--- config.mk ---
export PLATFORM = asap7
export DESIGN_NAME = pic_inta_sequencer
export DESIGN_NICKNAME = d
export VERILOG_FILES = /design/src/rtl/pic_pkg.sv /design/src/rtl/pic_inta_sync.sv /design/src/rtl/pic_inta_sequencer.sv
export SDC_FILE = /design/constraint.sdc
export NUM_CORES = 1
export LEC_CHECK = 0
export ABC_AREA = 1
export BUFFER_PORTS_ARGS = -buffer_cell BUFx2_ASAP7_75t_R
export CAP_MARGIN = 0
export CORE_MARGIN = 1
export CORE_UTILIZATION = 57
export CORNER = WC
export CTS_CLUSTER_DIAMETER = 5
export DETAILED_ROUTE_END_ITERATION = 6
export GPL_ROUTABILITY_DRIVEN = 0
export PLACE_DENSITY = 0.87
export SLEW_MARGIN = 30
export SYNTH_ARGS = -nofsm -noshare
export SYNTH_HDL_FRONTEND = slang
export SYNTH_SLANG_ARGS = --single-unit
--- constraint.sdc ---
# times in ps, capacitances in fF
create_clock -name i_clk -period 680 [get_ports i_clk]
set_clock_uncertainty 20 [all_clocks]
set_input_delay 34 -clock i_clk [delete_from_list [all_inputs] [get_ports i_clk]]
set_output_delay 34 -clock i_clk [all_outputs]
set_load 2 [all_outputs]
--- src/rtl/pic_pkg.sv ---
// pic_pkg: shared types, constants and helpers for the 8259 control path.
//   inta_state_t  - acknowledge sequencer FSM states
//   CALL_OPCODE   - 8080 CALL opcode driven on the first INTA pulse
//   onehot2bin    - one-hot request to binary IR level (lowest set bit wins)
//   bin2onehot    - binary IR level to one-hot ISR/IRR mask
package pic_pkg;

    typedef enum logic [1:0] {
        ST_IDLE,
        ST_REQ,
        ST_PULSE,
        ST_GAP
    } inta_state_t;

    localparam logic [7:0] CALL_OPCODE = 8'hCD;

    // Descending scan so the lowest set bit is the last one written.
    function automatic logic [2:0] onehot2bin(input logic [7:0] oh);
        logic [2:0] b;
        b = '0;
        for (int i = 7; i >= 0; i--) begin
            if (oh[i]) b = 3'(i);
        end
        return b;
    endfunction

    function automatic logic [7:0] bin2onehot(input logic [2:0] b);
        return 8'(1) << b;
    endfunction

endpackage

--- src/rtl/pic_inta_sync.sv ---
// pic_inta_sync: synchronizes the asynchronous INTA strobe and produces
// registered single-cycle fall/rise pulses.
//   i_clk, i_reset  - system clock, synchronous active-high reset
//   i_inta_n        - asynchronous active-low acknowledge pin
//   o_fall, o_rise  - one-cycle pulses, SYNC_STAGES+1 clocks after the pin edge
// Reset preloads every flop to 1 (strobe idle) so no false edge is seen.
module pic_inta_sync #(
    parameter int SYNC_STAGES = 2
) (
    input  logic i_clk,
    input  logic i_reset,
    input  logic i_inta_n,
    output logic o_fall,
    output logic o_rise
);
    logic [SYNC_STAGES-1:0] r_sync;
    logic                   r_last;
    logic                   r_fall;
    logic                   r_rise;
    logic                   w_sync;

    assign w_sync = r_sync[SYNC_STAGES-1];

    always_ff @(posedge i_clk) begin
        if (i_reset) begin
            r_sync <= '1;
            r_last <= 1'b1;
            r_fall <= 1'b0;
            r_rise <= 1'b0;
        end else begin
            r_sync <= {r_sync[SYNC_STAGES-2:0], i_inta_n};
            r_last <= w_sync;
            r_fall <= r_last & ~w_sync;
            r_rise <= ~r_last & w_sync;
        end
    end

    assign o_fall = r_fall;
    assign o_rise = r_rise;

endmodule

--- src/rtl/pic_inta_sequencer.sv ---
// pic_inta_sequencer: 8259 interrupt-acknowledge handshake sequencer.
// Raises INT for a resolved request, counts INTA pulses, freezes the IRR,
// latches the ISR bit, drives CALL/vector bytes and signals end-of-acknowledge.
// Optional feature macro: PIC_INTA_AEOI_EN (automatic EOI clear mask output).
// Ports:
//   i_clk, i_reset         - clock, synchronous active-high reset
//   i_int_pending          - unmasked request above the ISR is pending
//   i_highest_req[7:0]     - one-hot winning request (0 = none)
//   i_inta_n               - asynchronous active-low INTA strobe
//   i_mode_8086            - 1: 8086 (2 pulses), 0: 8080 (3 pulses)
//   i_icw1_addr[2:0]       - ICW1 A7..A5
//   i_icw1_adi             - 1: call interval 4, 0: interval 8
//   i_icw2[7:0]            - T7..T3 (8086) or A15..A8 (8080)
//   i_aeoi                 - ICW4 AEOI
//   o_int_out              - INT pin
//   o_freeze               - hold IRR sampling during acknowledge
//   o_latch_in_service     - one-cycle ISR set pulse
//   o_in_service_set[7:0]  - one-hot ISR bit, valid with the pulse
//   o_data_out[7:0]        - data buffer byte
//   o_data_oe              - drive the bus
//   o_end_of_ack           - one-cycle pulse after the final INTA rises
//   o_ack_level[2:0]       - last captured IR level
//   o_aeoi_clear[7:0]      - one-cycle ISR clear mask with end_of_ack
module pic_inta_sequencer
    import pic_pkg::*;
#(
    parameter int SYNC_STAGES    = 2,
    parameter int SPURIOUS_LEVEL = 7
) (
    input  logic       i_clk,
    input  logic       i_reset,
    input  logic       i_int_pending,
    input  logic [7:0] i_highest_req,
    input  logic       i_inta_n,
    input  logic       i_mode_8086,
    input  logic [2:0] i_icw1_addr,
    input  logic       i_icw1_adi,
    input  logic [7:0] i_icw2,
    input  logic       i_aeoi,
    output logic       o_int_out,
    output logic       o_freeze,
    output logic       o_latch_in_service,
    output logic [7:0] o_in_service_set,
    output logic [7:0] o_data_out,
    output logic       o_data_oe,
    output logic       o_end_of_ack,
    output logic [2:0] o_ack_level,
    output logic [7:0] o_aeoi_clear
);
    inta_state_t r_state, w_state_nxt;
    logic [1:0]  r_cnt, w_cnt_nxt;
    logic        w_fall, w_rise;

    // Shadow copies of the configuration, taken at the first INTA fall.
    logic        r_mode;
    logic [2:0]  r_addr;
    logic        r_adi;
    logic [7:0]  r_icw2;
    logic        r_spur;
    logic [2:0]  r_level;

    logic        r_latch, w_latch_nxt;
    logic [7:0]  r_isr, w_isr_nxt;
    logic        r_eoa, w_eoa_nxt;
    logic        w_capture;
    logic        w_cap_spur;
    logic [2:0]  w_cap_level;
    logic [1:0]  w_last_cnt;

    pic_inta_sync #(.SYNC_STAGES(SYNC_STAGES)) u_sync (
        .i_clk    (i_clk),
        .i_reset  (i_reset),
        .i_inta_n (i_inta_n),
        .o_fall   (w_fall),
        .o_rise   (w_rise)
    );

    // A request that vanished before the first INTA still gets a vector.
    assign w_cap_spur  = ~i_int_pending | (i_highest_req == 8'h00);
    assign w_cap_level = w_cap_spur ? 3'(SPURIOUS_LEVEL) : onehot2bin(i_highest_req);
    assign w_last_cnt  = r_mode ? 2'd2 : 2'd3;

`ifdef PIC_INTA_AEOI_EN
    logic       r_aeoi;
    logic [7:0] r_clr, w_clr_nxt;
`else
    logic       w_unused_aeoi;
    assign w_unused_aeoi = i_aeoi;
`endif

    always_ff @(posedge i_clk) begin
        if (i_reset) begin
            r_state <= ST_IDLE;
            r_cnt   <= '0;
            r_mode  <= 1'b0;
            r_addr  <= '0;
            r_adi   <= 1'b0;
            r_icw2  <= '0;
            r_spur  <= 1'b0;
            r_level <= '0;
            r_latch <= 1'b0;
            r_isr   <= '0;
            r_eoa   <= 1'b0;
`ifdef PIC_INTA_AEOI_EN
            r_aeoi  <= 1'b0;
            r_clr   <= '0;
`endif
        end else begin
            r_state <= w_state_nxt;
            r_cnt   <= w_cnt_nxt;
            r_latch <= w_latch_nxt;
            r_isr   <= w_isr_nxt;
            r_eoa   <= w_eoa_nxt;
`ifdef PIC_INTA_AEOI_EN
            r_clr   <= w_clr_nxt;
`endif
            if (w_capture) begin
                r_mode  <= i_mode_8086;
                r_addr  <= i_icw1_addr;
                r_adi   <= i_icw1_adi;
                r_icw2  <= i_icw2;
                r_spur  <= w_cap_spur;
                r_level <= w_cap_level;
`ifdef PIC_INTA_AEOI_EN
                r_aeoi  <= i_aeoi;
`endif
            end
        end
    end

    always_comb begin
        w_state_nxt = r_state;
        w_cnt_nxt   = r_cnt;
        w_capture   = 1'b0;
        w_latch_nxt = 1'b0;
        w_isr_nxt   = '0;
        w_eoa_nxt   = 1'b0;
`ifdef PIC_INTA_AEOI_EN
        w_clr_nxt   = '0;
`endif
        case (r_state)
            // INTA edges in IDLE are deliberately ignored.
            ST_IDLE: begin
                if (i_int_pending) w_state_nxt = ST_REQ;
            end
            ST_REQ: begin
                if (w_fall) begin
                    w_capture   = 1'b1;
                    w_cnt_nxt   = 2'd1;
                    w_state_nxt = ST_PULSE;
                    if (!w_cap_spur) begin
                        w_latch_nxt = 1'b1;
                        w_isr_nxt   = bin2onehot(w_cap_level);
                    end
                end
            end
            ST_PULSE: begin
                if (w_rise) begin
                    if (r_cnt == w_last_cnt) begin
                        w_state_nxt = ST_IDLE;
                        w_eoa_nxt   = 1'b1;
`ifdef PIC_INTA_AEOI_EN
                        if (r_aeoi && !r_spur) w_clr_nxt = bin2onehot(r_level);
`endif
                    end else begin
                        w_state_nxt = ST_GAP;
                    end
                end
            end
            ST_GAP: begin
                if (w_fall) begin
                    w_cnt_nxt   = r_cnt + 2'd1;
                    w_state_nxt = ST_PULSE;
                end
            end
            default: w_state_nxt = ST_IDLE;
        endcase
    end

    // Bus byte for the current pulse, decoded from the shadowed configuration.
    always_comb begin
        o_data_out = '0;
        o_data_oe  = 1'b0;
        if (r_state == ST_PULSE) begin
            if (r_mode) begin
                if (r_cnt == 2'd2) begin
                    o_data_oe  = 1'b1;
                    o_data_out = {r_icw2[7:3], r_level};
                end
            end else begin
                case (r_cnt)
                    2'd1: begin
                        o_data_oe  = 1'b1;
                        o_data_out = CALL_OPCODE;
                    end
                    2'd2: begin
                        o_data_oe  = 1'b1;
                        o_data_out = r_adi ? {r_addr, r_level, 2'b00}
                                           : {r_addr[2:1], r_level, 3'b000};
                    end
                    2'd3: begin
                        o_data_oe  = 1'b1;
                        o_data_out = r_icw2;
                    end
                    default: ;
                endcase
            end
        end
    end

    assign o_int_out          = (r_state == ST_REQ);
    assign o_freeze           = (r_state == ST_PULSE) || (r_state == ST_GAP);
    assign o_latch_in_service = r_latch;
    assign o_in_service_set   = r_isr;
    assign o_end_of_ack       = r_eoa;
    assign o_ack_level        = r_level;
`ifdef PIC_INTA_AEOI_EN
    assign o_aeoi_clear       = r_clr;
`else
    assign o_aeoi_clear       = '0;
`endif

endmodule

Word-level counts from Yosys, hierarchy flattened
Index checks and enable logic that the tools add are counted.

Flip-flop bits (word level): 35. Input port bits: 26. Output and inout port bits: 32. Word-level logic and storage cells: 80.

Add/subtract/negate cells: 1. Eq/ne operators: 12. Shifts and indexed selects: 1. Multiplexer cells: 31. Bitwise gates (word level): 10. Reduce and logical (&&, ||, !) cells: 11.

Operators by type and width (count): 2-to-1 mux 3 bit (9); 2-to-1 mux 8 bit (3); one-hot mux 8 bit (3 select lines) (1); 2-to-1 mux 2 bit (6); 2-to-1 mux 1 bit (9); OR reduction 3 bit (3); == test 2 bit, second input constant (4); zero test 8 bit (1); != test 2 x 1 -> 1 bit, second input constant (4); << shifter 1 x 3 -> 8 bit, first input constant (1); inverter 1 bit (7); 2-to-1 mux 6 bit (1); one-hot mux 2 bit (3 select lines) (1); AND reduction 3 bit (2); == test 2 x 1 -> 1 bit, second input constant (2); one-hot mux 2 bit (2 select lines) (1); OR reduction 4 bit (1); adder 2 x 1 -> 2 bit, second input constant (1); bitwise AND 1 bit (2); == test 2 bit (1); zero test 2 bit (1); != test 2 bit, second input constant (1); nonzero test 2 bit (1); OR reduction 2 bit (1); other kinds (2) (2).

Logic depth before layout (Yosys ltp)
Gate-level depths: netlist (run 1).

Word-level depth: 10. Mapped depth: 7. Gate-level depth less buffers: 7.

Hierarchy
Synthesis (run 1) repeated with hierarchy kept, for this count alone.

Cells, all modules: 232. Area, all modules: 27.600 sq um.

By module, submodules not included: pic_inta_sequencer (times used 1, cells each 217, area an instance 25.180 sq um, seq. area each 8.748 sq um); pic_inta_sync (times used 1, cells each 15, area an instance 2.420 sq um, seq. area each 1.458 sq um).

Worst setup path before layout (run 1)
No wires, ideal clock.

Path type: register -> register. Start: reg r_state[0]. End: reg r_level[2], in the netlist o_ack_level[2]. Library setup time: 29.6 ps. Data arrival time: 320.3 ps. Required time: 630.4 ps. Setup slack: 310.1 ps. Cell stages (with the launch flop): 7. Buffers on the path: 1. Clock period less this slack: 369.9 ps. Cells stage by stage: DFFHQNx1 NOR2x1 AND2x2 NAND2x2 INVx1 BUFx2 AO22x1.

Cells in the longest elaborated chain, start to end: 2.

RTL lines: start, declared (RTL line pic_inta_sequencer.sv:50) `inta_state_t r_state, w_state_nxt;`; start signal, assigned (RTL line pic_inta_sequencer.sv:109) `r_state <= w_state_nxt;`; == test 2 x 1 -> 1 bit (RTL line pic_inta_sequencer.sv:141) `case (r_state)`; 2-to-1 mux 1 bit (RTL line pic_inta_sequencer.sv:141); end signal, assigned (RTL line pic_inta_sequencer.sv:123) `r_level <= w_cap_level;`; end, declared (RTL line pic_inta_sequencer.sv:60) `logic [2:0] r_level;`.

No other way between the ends. A chain may end at the register's enable or synchronous reset.

Final worst setup path (run 1)
Start: reg r_cnt[0]. End: out o_data_out[3].

Cells in the longest elaborated chain, start to end: 4. Elaborated cells between the ends (all ways): 7. Classes of those cells: eq/ne (3); mux (4).

RTL lines: start, declared (RTL line pic_inta_sequencer.sv:51) `logic [1:0] r_cnt, w_cnt_nxt;`; start signal, assigned (RTL line pic_inta_sequencer.sv:110) `r_cnt <= w_cnt_nxt;`; == test 2 bit, or another cell as far along (RTL line pic_inta_sequencer.sv:191) `case (r_cnt)`; one-hot mux 8 bit (3 select lines) or 2-to-1 mux 8 bit (tied branches) (RTL line pic_inta_sequencer.sv:191, pic_inta_sequencer.sv:186); 2-to-1 mux 8 bit (*) (RTL line pic_inta_sequencer.sv:185) `if (r_mode) begin`; 2-to-1 mux 8 bit (*) (RTL line pic_inta_sequencer.sv:184) `if (r_state == ST_PULSE) begin`; end, declared (RTL line pic_inta_sequencer.sv:44) `output logic [7:0] o_data_out,`.

Every way passes the cells marked *; elsewhere a longest branch is shown, timed or not.

==> results of run 1 <==
-- critical path, cell delays in order (launching register included) --
cell      delay, ps
DFFHQNx1         93
INVx1            42
NOR2x1           38
NAND2x1          53
NAND2x1          37
OA21x2           35
OA21x2           35
BUFx2            33
-- final cells by class --
class	instances	area share, %
tap	48	4.20
inverter	48	6.34
clock buffer	8	2.14
tie	8	1.05
timing repair buffer	84	18.4
multi-input combinational	117	37.3
sequential	35	30.6
-- worst paths after layout --
kind / start / endpoint / slack (ps) / cells past startpoint
max: r_cnt[0]$_SDFFE_PP0P_ / o_data_out[3] / 181 / 7
min: i_highest_req[2] / o_in_service_set[1]$_SDFF_PP0_ / 5 / 4
max reg2reg: r_state[0]$_SDFFE_PP0P_ / o_ack_level[2]$_SDFFE_PP0P_ / 267 / 4
min reg2reg: u_sync.r_sync[0]$_SDFF_PP1_ / u_sync.r_sync[1]$_SDFF_PP1_ / 49 / 1
-- layout by cell type, fill, tap and decap left out, types with 3 or more instances in the layout --
| cell type | instances |
|---|---|
| AOI21x1 | 12 |
| NAND2x1 | 24 |
| AO21x1 | 5 |
| AO22x1 | 14 |
| INVx1 | 47 |
| OR3x1 | 3 |
| AND3x1 | 3 |
| NOR2x2 | 3 |
| OA21x2 | 12 |
| OAI21x1 | 10 |
| BUFx2 | 91 |
| DFFHQNx1 | 35 |
| NOR2x1 | 17 |
| NOR3x1 | 4 |
| TIELOx1 | 8 |
-- flip-flops by register name (all words and copies together), names as in the netlist --
signal	cells
r_adi	1
o_latch_in_service	1
u_sync.o_fall	1
u_sync.r_sync	2
r_cnt	2
o_ack_level	3
u_sync.r_last	1
r_mode	1
o_end_of_ack	1
o_in_service_set	8
r_state	2
r_addr	3
u_sync.o_rise	1
r_icw2	8
-- power by group through the flow --
stage / clock network [mW] / registers [mW] / logic [mW]
after floorplan: 0 / 0.0556 / 0.0186
after global placement: 0 / 0.0558 / 0.0232
after detailed placement: 0 / 0.0559 / 0.0235
after CTS: 0.0281 / 0.0537 / 0.0266
after global routing: 0.0295 / 0.0540 / 0.0281
final: 0.0277 / 0.0537 / 0.0266
-- through the flow --
stage / hold WS, ps / worst slack (ps)
3_3_place_gp: 42.6 / 278
6_report: 5.27 / 181
5_1_grt: 3.06 / 163
2_1_floorplan: 5.32 / 310
4_1_cts: 0.867 / 179
3_5_place_dp: 42.9 / 272
-- metal layers --
metal / GRT usage (%) / wire length [microns]
M7: 0 / 0
M3: 15.0 / 213
M5: 3.28 / 23
M6: 0 / 0
M2: 17.5 / 177
M4: 3.24 / 40
-- kinds of logic after synthesis --
kind of cell,share of synthesized area (%)
AND/OR/NAND/NOR,23.8
other,0.171
buffers and inverters,11.4
flip-flops,39.9
AO/OA/AOI/OAI,24.7
==> metrics.yaml, run 1 <==
die:
  chipHeight_microns: 8.70
  core_area_sq_um: 43.0
  num_io_pins: 58
  initial_core_util_pct: 59.5
  row_count: 24
  die_x_microns: 8.70
  design.die.area_sq_um: 75.7
synth:
  yosys_warnings: 1
  syn_area_per_cell_sq_um: 0.121
  synthCells: 212
  synth_async_sr_flop_share_pct: 0
  ys_seq_area_share_pct: 39.9
  synth_area_leader_cell: "DFFHQNx1"
  netlist_top_cells_count: "INVx1 (47), DFFHQNx1 (35), NAND2x1 (24), NOR2x1 (17), AO22x1 (14)"
  synth_area_sq_um: 25.6
  yosys_most_used_dff: "DFFHQNx1"
  synth_area_leaders: "DFFHQNx1 (40%), NAND2x1 (8.2%), INVx1 (8.0%)"
  yosysUniqueCellTypes: 23
  ys_ff_latch: 35
  yosysMostFrequentCell: "INVx1"
  yosys.area.top_type_share_pct: 39.9
clock_tree:
  cts_root_buffer: "BUFx2"
  worstSkewPairLatency_ps: 76
  h-tree-depth: 2
  ctsResizeCount: 0
  clkSlewWorstSetupHoldPaths_ps: 49
  clock-sinks: 35
  cts_tree: "built"
  clock_path_buffers: 2
  postCtsSetupBuffers: 0
  hold_buffers: 35
  cts_made_buffers: 5
global_routing:
  grt_pass1_vias: 1862
  overflow: 0
  grt_pass1_wl_microns: 787
  grt_max_degree: 18
  grt_usage_pct: 7.98
flow_run:
  max_cap_violations: 0
layout:
  final-seq-area_sq_um: 10.2
  antenna_cells: 0
  fill_cells: 227
  layout.cells.non_filler: 348
  fin_util_pct: 77.4
  fin_area_sq_um: 33.3
  fin_nets: 325
  areaGrowthSynthToFinish_pct: 30.3
  multi_input_area_sq_um: 12.4
  drive_gt1_share_pct: 38.3
route:
  dr.pass1.iters: 2
  viasPerCell: 5.48
  vias: 1908
  wl_per_cell_microns: 1.30
  drt_iter0_drc: 43
  ant_nets: 0
  drt-total-wl_microns: 454
  drc: 0
placed_design:
  place_area_sq_um: 30.0
  port_buffers: 48
  place_hpwl_microns: 347
  post-place-cells: 304
timing:
  drv_slew: 0
  rsz0062_at_grt: "no"
  max_slew_margin_pct: 49.9
  hold_viol: 0
  setup_viol: 0
  fmax_mhz: 2010
  finalCritPeriodShare_pct: 73.3
  fin_crit_ps: 499
  finalSetupTns_ps: 0
  tightest_slew_ps: 160
run_status:
  status: "finished clean"
pwr:
  p_sw_share_pct: 29.6
  totalPowerFinal_mw: 0.108
  p_clk_share_pct: 25.6
  ir_drop_v: 0.000950
  power_switching_mw: 0.0320
  power.leakage_nw: 392
  p_seq_share_pct: 49.8
  pwr-share-comb_pct: 24.6
  power.density_mw_per_mm2: 3240
  p_int_mw: 0.0756
worst_setup_path:
  worst_setup_path_end_kind: "primary output"
  crit_arrival_ps: 445
  crit_fanout: 5
  worstSetupStartpointType: "flip-flop"
  critPathKind: "reg -> out"
  worstPathRequired_ps: 626
hold_path:
  holdCritPathClass: "in -> reg"
Note: power is estimated with default switching activity, not from simulation.
==> run 2: changes to the inputs <==
- CORE_UTILIZATION: 57 -> 47
- PLACE_DENSITY: 0.87 -> 0.77
- clock period: 680 -> 425 ps (I/O delays scaled with it)
==> metrics.yaml, run 2 (same netlist as run 1, synthesis figures left out) <==
run_status:
  status: "complete, but fails checks"  # was finished clean
  violations: "setup timing"
timing:
  hold_viol: 0  # unchanged
  setup_viol: 2  # was 0
  holdWs_ps: 3.09  # was 5.27 ps
  fmax_mhz: 2330
  finalCritPeriodShare_pct: 101
  max_slew_margin_pct: 56.1  # was 49.9%
  worst_slack_ps: -3.77  # was 181 ps
  drv_slew: 0  # unchanged
  fin_crit_ps: 429
  tightest_slew_ps: 140  # was 160 ps
  rsz0062_at_grt: "yes"  # was no
route:
  wl_per_cell_microns: 1.31  # was 1.30 microns
  vias: 2075  # was 1,908
  drc: 0  # unchanged
  viasPerCell: 5.43  # was 5.48
  dr.pass1.iters: 2  # unchanged
  ant_nets: 0  # unchanged
  drt_iter0_drc: 18  # was 43
  drt-total-wl_microns: 502  # was 454 microns
die:
  die_x_microns: 9.38  # was 8.70 microns
  chipHeight_microns: 9.38  # was 8.70 microns
  row_count: 27  # was 24
  design.die.area_sq_um: 87.9  # was 75.7 sq um
  initial_core_util_pct: 47.8  # was 59.5%
  num_io_pins: 58  # unchanged
  core_area_sq_um: 53.5  # was 43.0 sq um
clock_tree:
  cts_tree: "built"  # unchanged
  worstSkewPairLatency_ps: 80  # was 76 ps
  cts_made_buffers: 5  # unchanged
  clkSlewWorstSetupHoldPaths_ps: 57  # was 49 ps
  h-tree-depth: 2  # unchanged
  clock_path_buffers: 2  # unchanged
  clock-sinks: 35  # unchanged
  cts_root_buffer: "BUFx2"  # unchanged
layout:
  fin_area_sq_um: 36.5  # was 33.3 sq um
  fill_cells: 285  # was 227
  antenna_cells: 0  # unchanged
  layout_common_cells: "BUFx2 (106), INVx1 (43), DFFHQNx1 (35)"  # was BUFx2 (91), INVx1 (47), DFFHQNx1 (35)
  areaGrowthSynthToFinish_pct: 42.7  # was 30.3%
  final_common_cell: "BUFx2"  # unchanged
  drive_gt1_share_pct: 47.6  # was 38.3%
  fin_nets: 353  # was 325
worst_setup_path:
  worstSetupStartpointType: "flip-flop"  # unchanged
  rrSetupSlack_ps: 36  # was 267 ps
  crit_arrival_ps: 388  # was 445 ps
  worstPathCellList: "NOR2x2 -> NAND2x2 -> BUFx3 -> NOR2x1 -> OA21x2 -> BUFx6f"  # was INVx1 -> NOR2x1 -> NAND2x1 -> NAND2x1 -> OA21x2 -> OA21x2 -> BUFx2
  crit_path_max_incr_delay_ps: 108  # was 93 ps
  critPathKind: "reg -> out"  # unchanged
  crit_family: "flip-flops"  # was simple AND/OR/NAND/NOR gates
  critical_path_cell_count: 6  # was 7
  worstPathRequired_ps: 384  # was 626 ps
  worst_setup_path_end_kind: "primary output"  # unchanged
  cp_slowest_cell: "DFFHQNx1"  # unchanged
  crit_fanout: 4  # was 5
  crit_buf_inv: 2  # unchanged
  r2r_cells: 8  # was 4
placed_design:
  port_buffers: 48  # unchanged
  place_area_sq_um: 30.3  # was 30.0 sq um
  place_hpwl_microns: 353  # was 347 microns
global_routing:
  overflow: 0  # unchanged
  grt_max_degree: 18  # unchanged
  grt_pass1_wl_microns: 857  # was 787 microns
  grt_usage_pct: 7.53  # was 7.98%
  grt_pass1_vias: 2089  # was 1,862
pwr:
  totalPowerFinal_mw: 0.179  # was 0.108 mW
  ir_drop_v: 0.00143  # was 0.000950 V
  power.density_mw_per_mm2: 4900  # was 3240 mW/mm^2
  power.leakage_nw: 484  # was 392 nW
hold_path:
  whs_path_depth: 5  # was 4
  holdCritPathClass: "in -> reg"  # unchanged
flow_run:
  max_cap_violations: 0  # unchanged
-- run 2: report_power, final --
group          leakage, nW  total, mW  switching [mW]  internal, mW
logic                  382     0.0476          0.0260        0.0212
registers             90.9     0.0844         0.00259        0.0817
clock network         11.9     0.0472          0.0259        0.0212
-- run 2: timing repair --
action / in CTS / in global routing
endpoints found under the setup margin: 9 / 21
hold buffers: 53 / 0
gates resized for setup: 16 / 12
pin swaps: 5 / 3
setup buffers: 8 / 1
hold endpoints to repair: 33 / 0
-- run 2: cell type report --
| class | count | area, sq um | area share (%) |
|---|---|---|---|
| repair buffers | 112 | 8.56 | 23.4 |
| inverters | 48 | 2.17 | 5.95 |
| tie cells | 8 | 0.350 | 0.958 |
| flip-flops and latches | 35 | 10.2 | 27.9 |
| clock inverters | 1 | 0.0729 | 0.200 |
| well taps | 54 | 1.57 | 4.31 |
| clock buffers | 7 | 0.685 | 1.88 |
| multi-input cells | 117 | 12.9 | 35.3 |
-- run 2: worst min-delay path: cells and delay by family --
| family | cells | cell delay [ps] |
|---|---|---|
| buffers and inverters | 1 | 27 |
| AND/OR/NAND/NOR | 3 | 52 |
| AO/OA/AOI/OAI | 1 | 29 |
-- run 2: path summary, 6_finish.rpt --
kind / end / start
setup / recovery: o_data_out[1] / r_cnt[1]$_SDFFE_PP0P_
hold / removal: o_ack_level[2]$_SDFFE_PP0P_ / i_highest_req[3]
setup reg to reg: o_in_service_set[4]$_SDFF_PP0_ / r_state[0]$_SDFFE_PP0P_
hold reg to reg: u_sync.r_sync[1]$_SDFF_PP1_ / u_sync.r_sync[0]$_SDFF_PP1_
-- run 2: metrics by stage --
stage	utilization (%)	setup TNS, ps	setup slack, ps	cells
final	68.2	-7.17	-3.77	382
after floorplan	-	0	55.1	219
after detailed placement	56.6	0	35.2	312
after global routing	68.2	-105	-21.3	382
after CTS	67.4	-8.04	-2.59	381
after global placement	56.6	0	40.4	312
-- run 2: routing by layer --
metal  wire (microns)  track usage, %  share of wire (%)
M3                245            15.4                 49
M2                188            15.4                 37
M5                 24            2.65                4.8
M4                 43            3.00                8.6
M6                  0               0                  0
M7                  0               0                  0
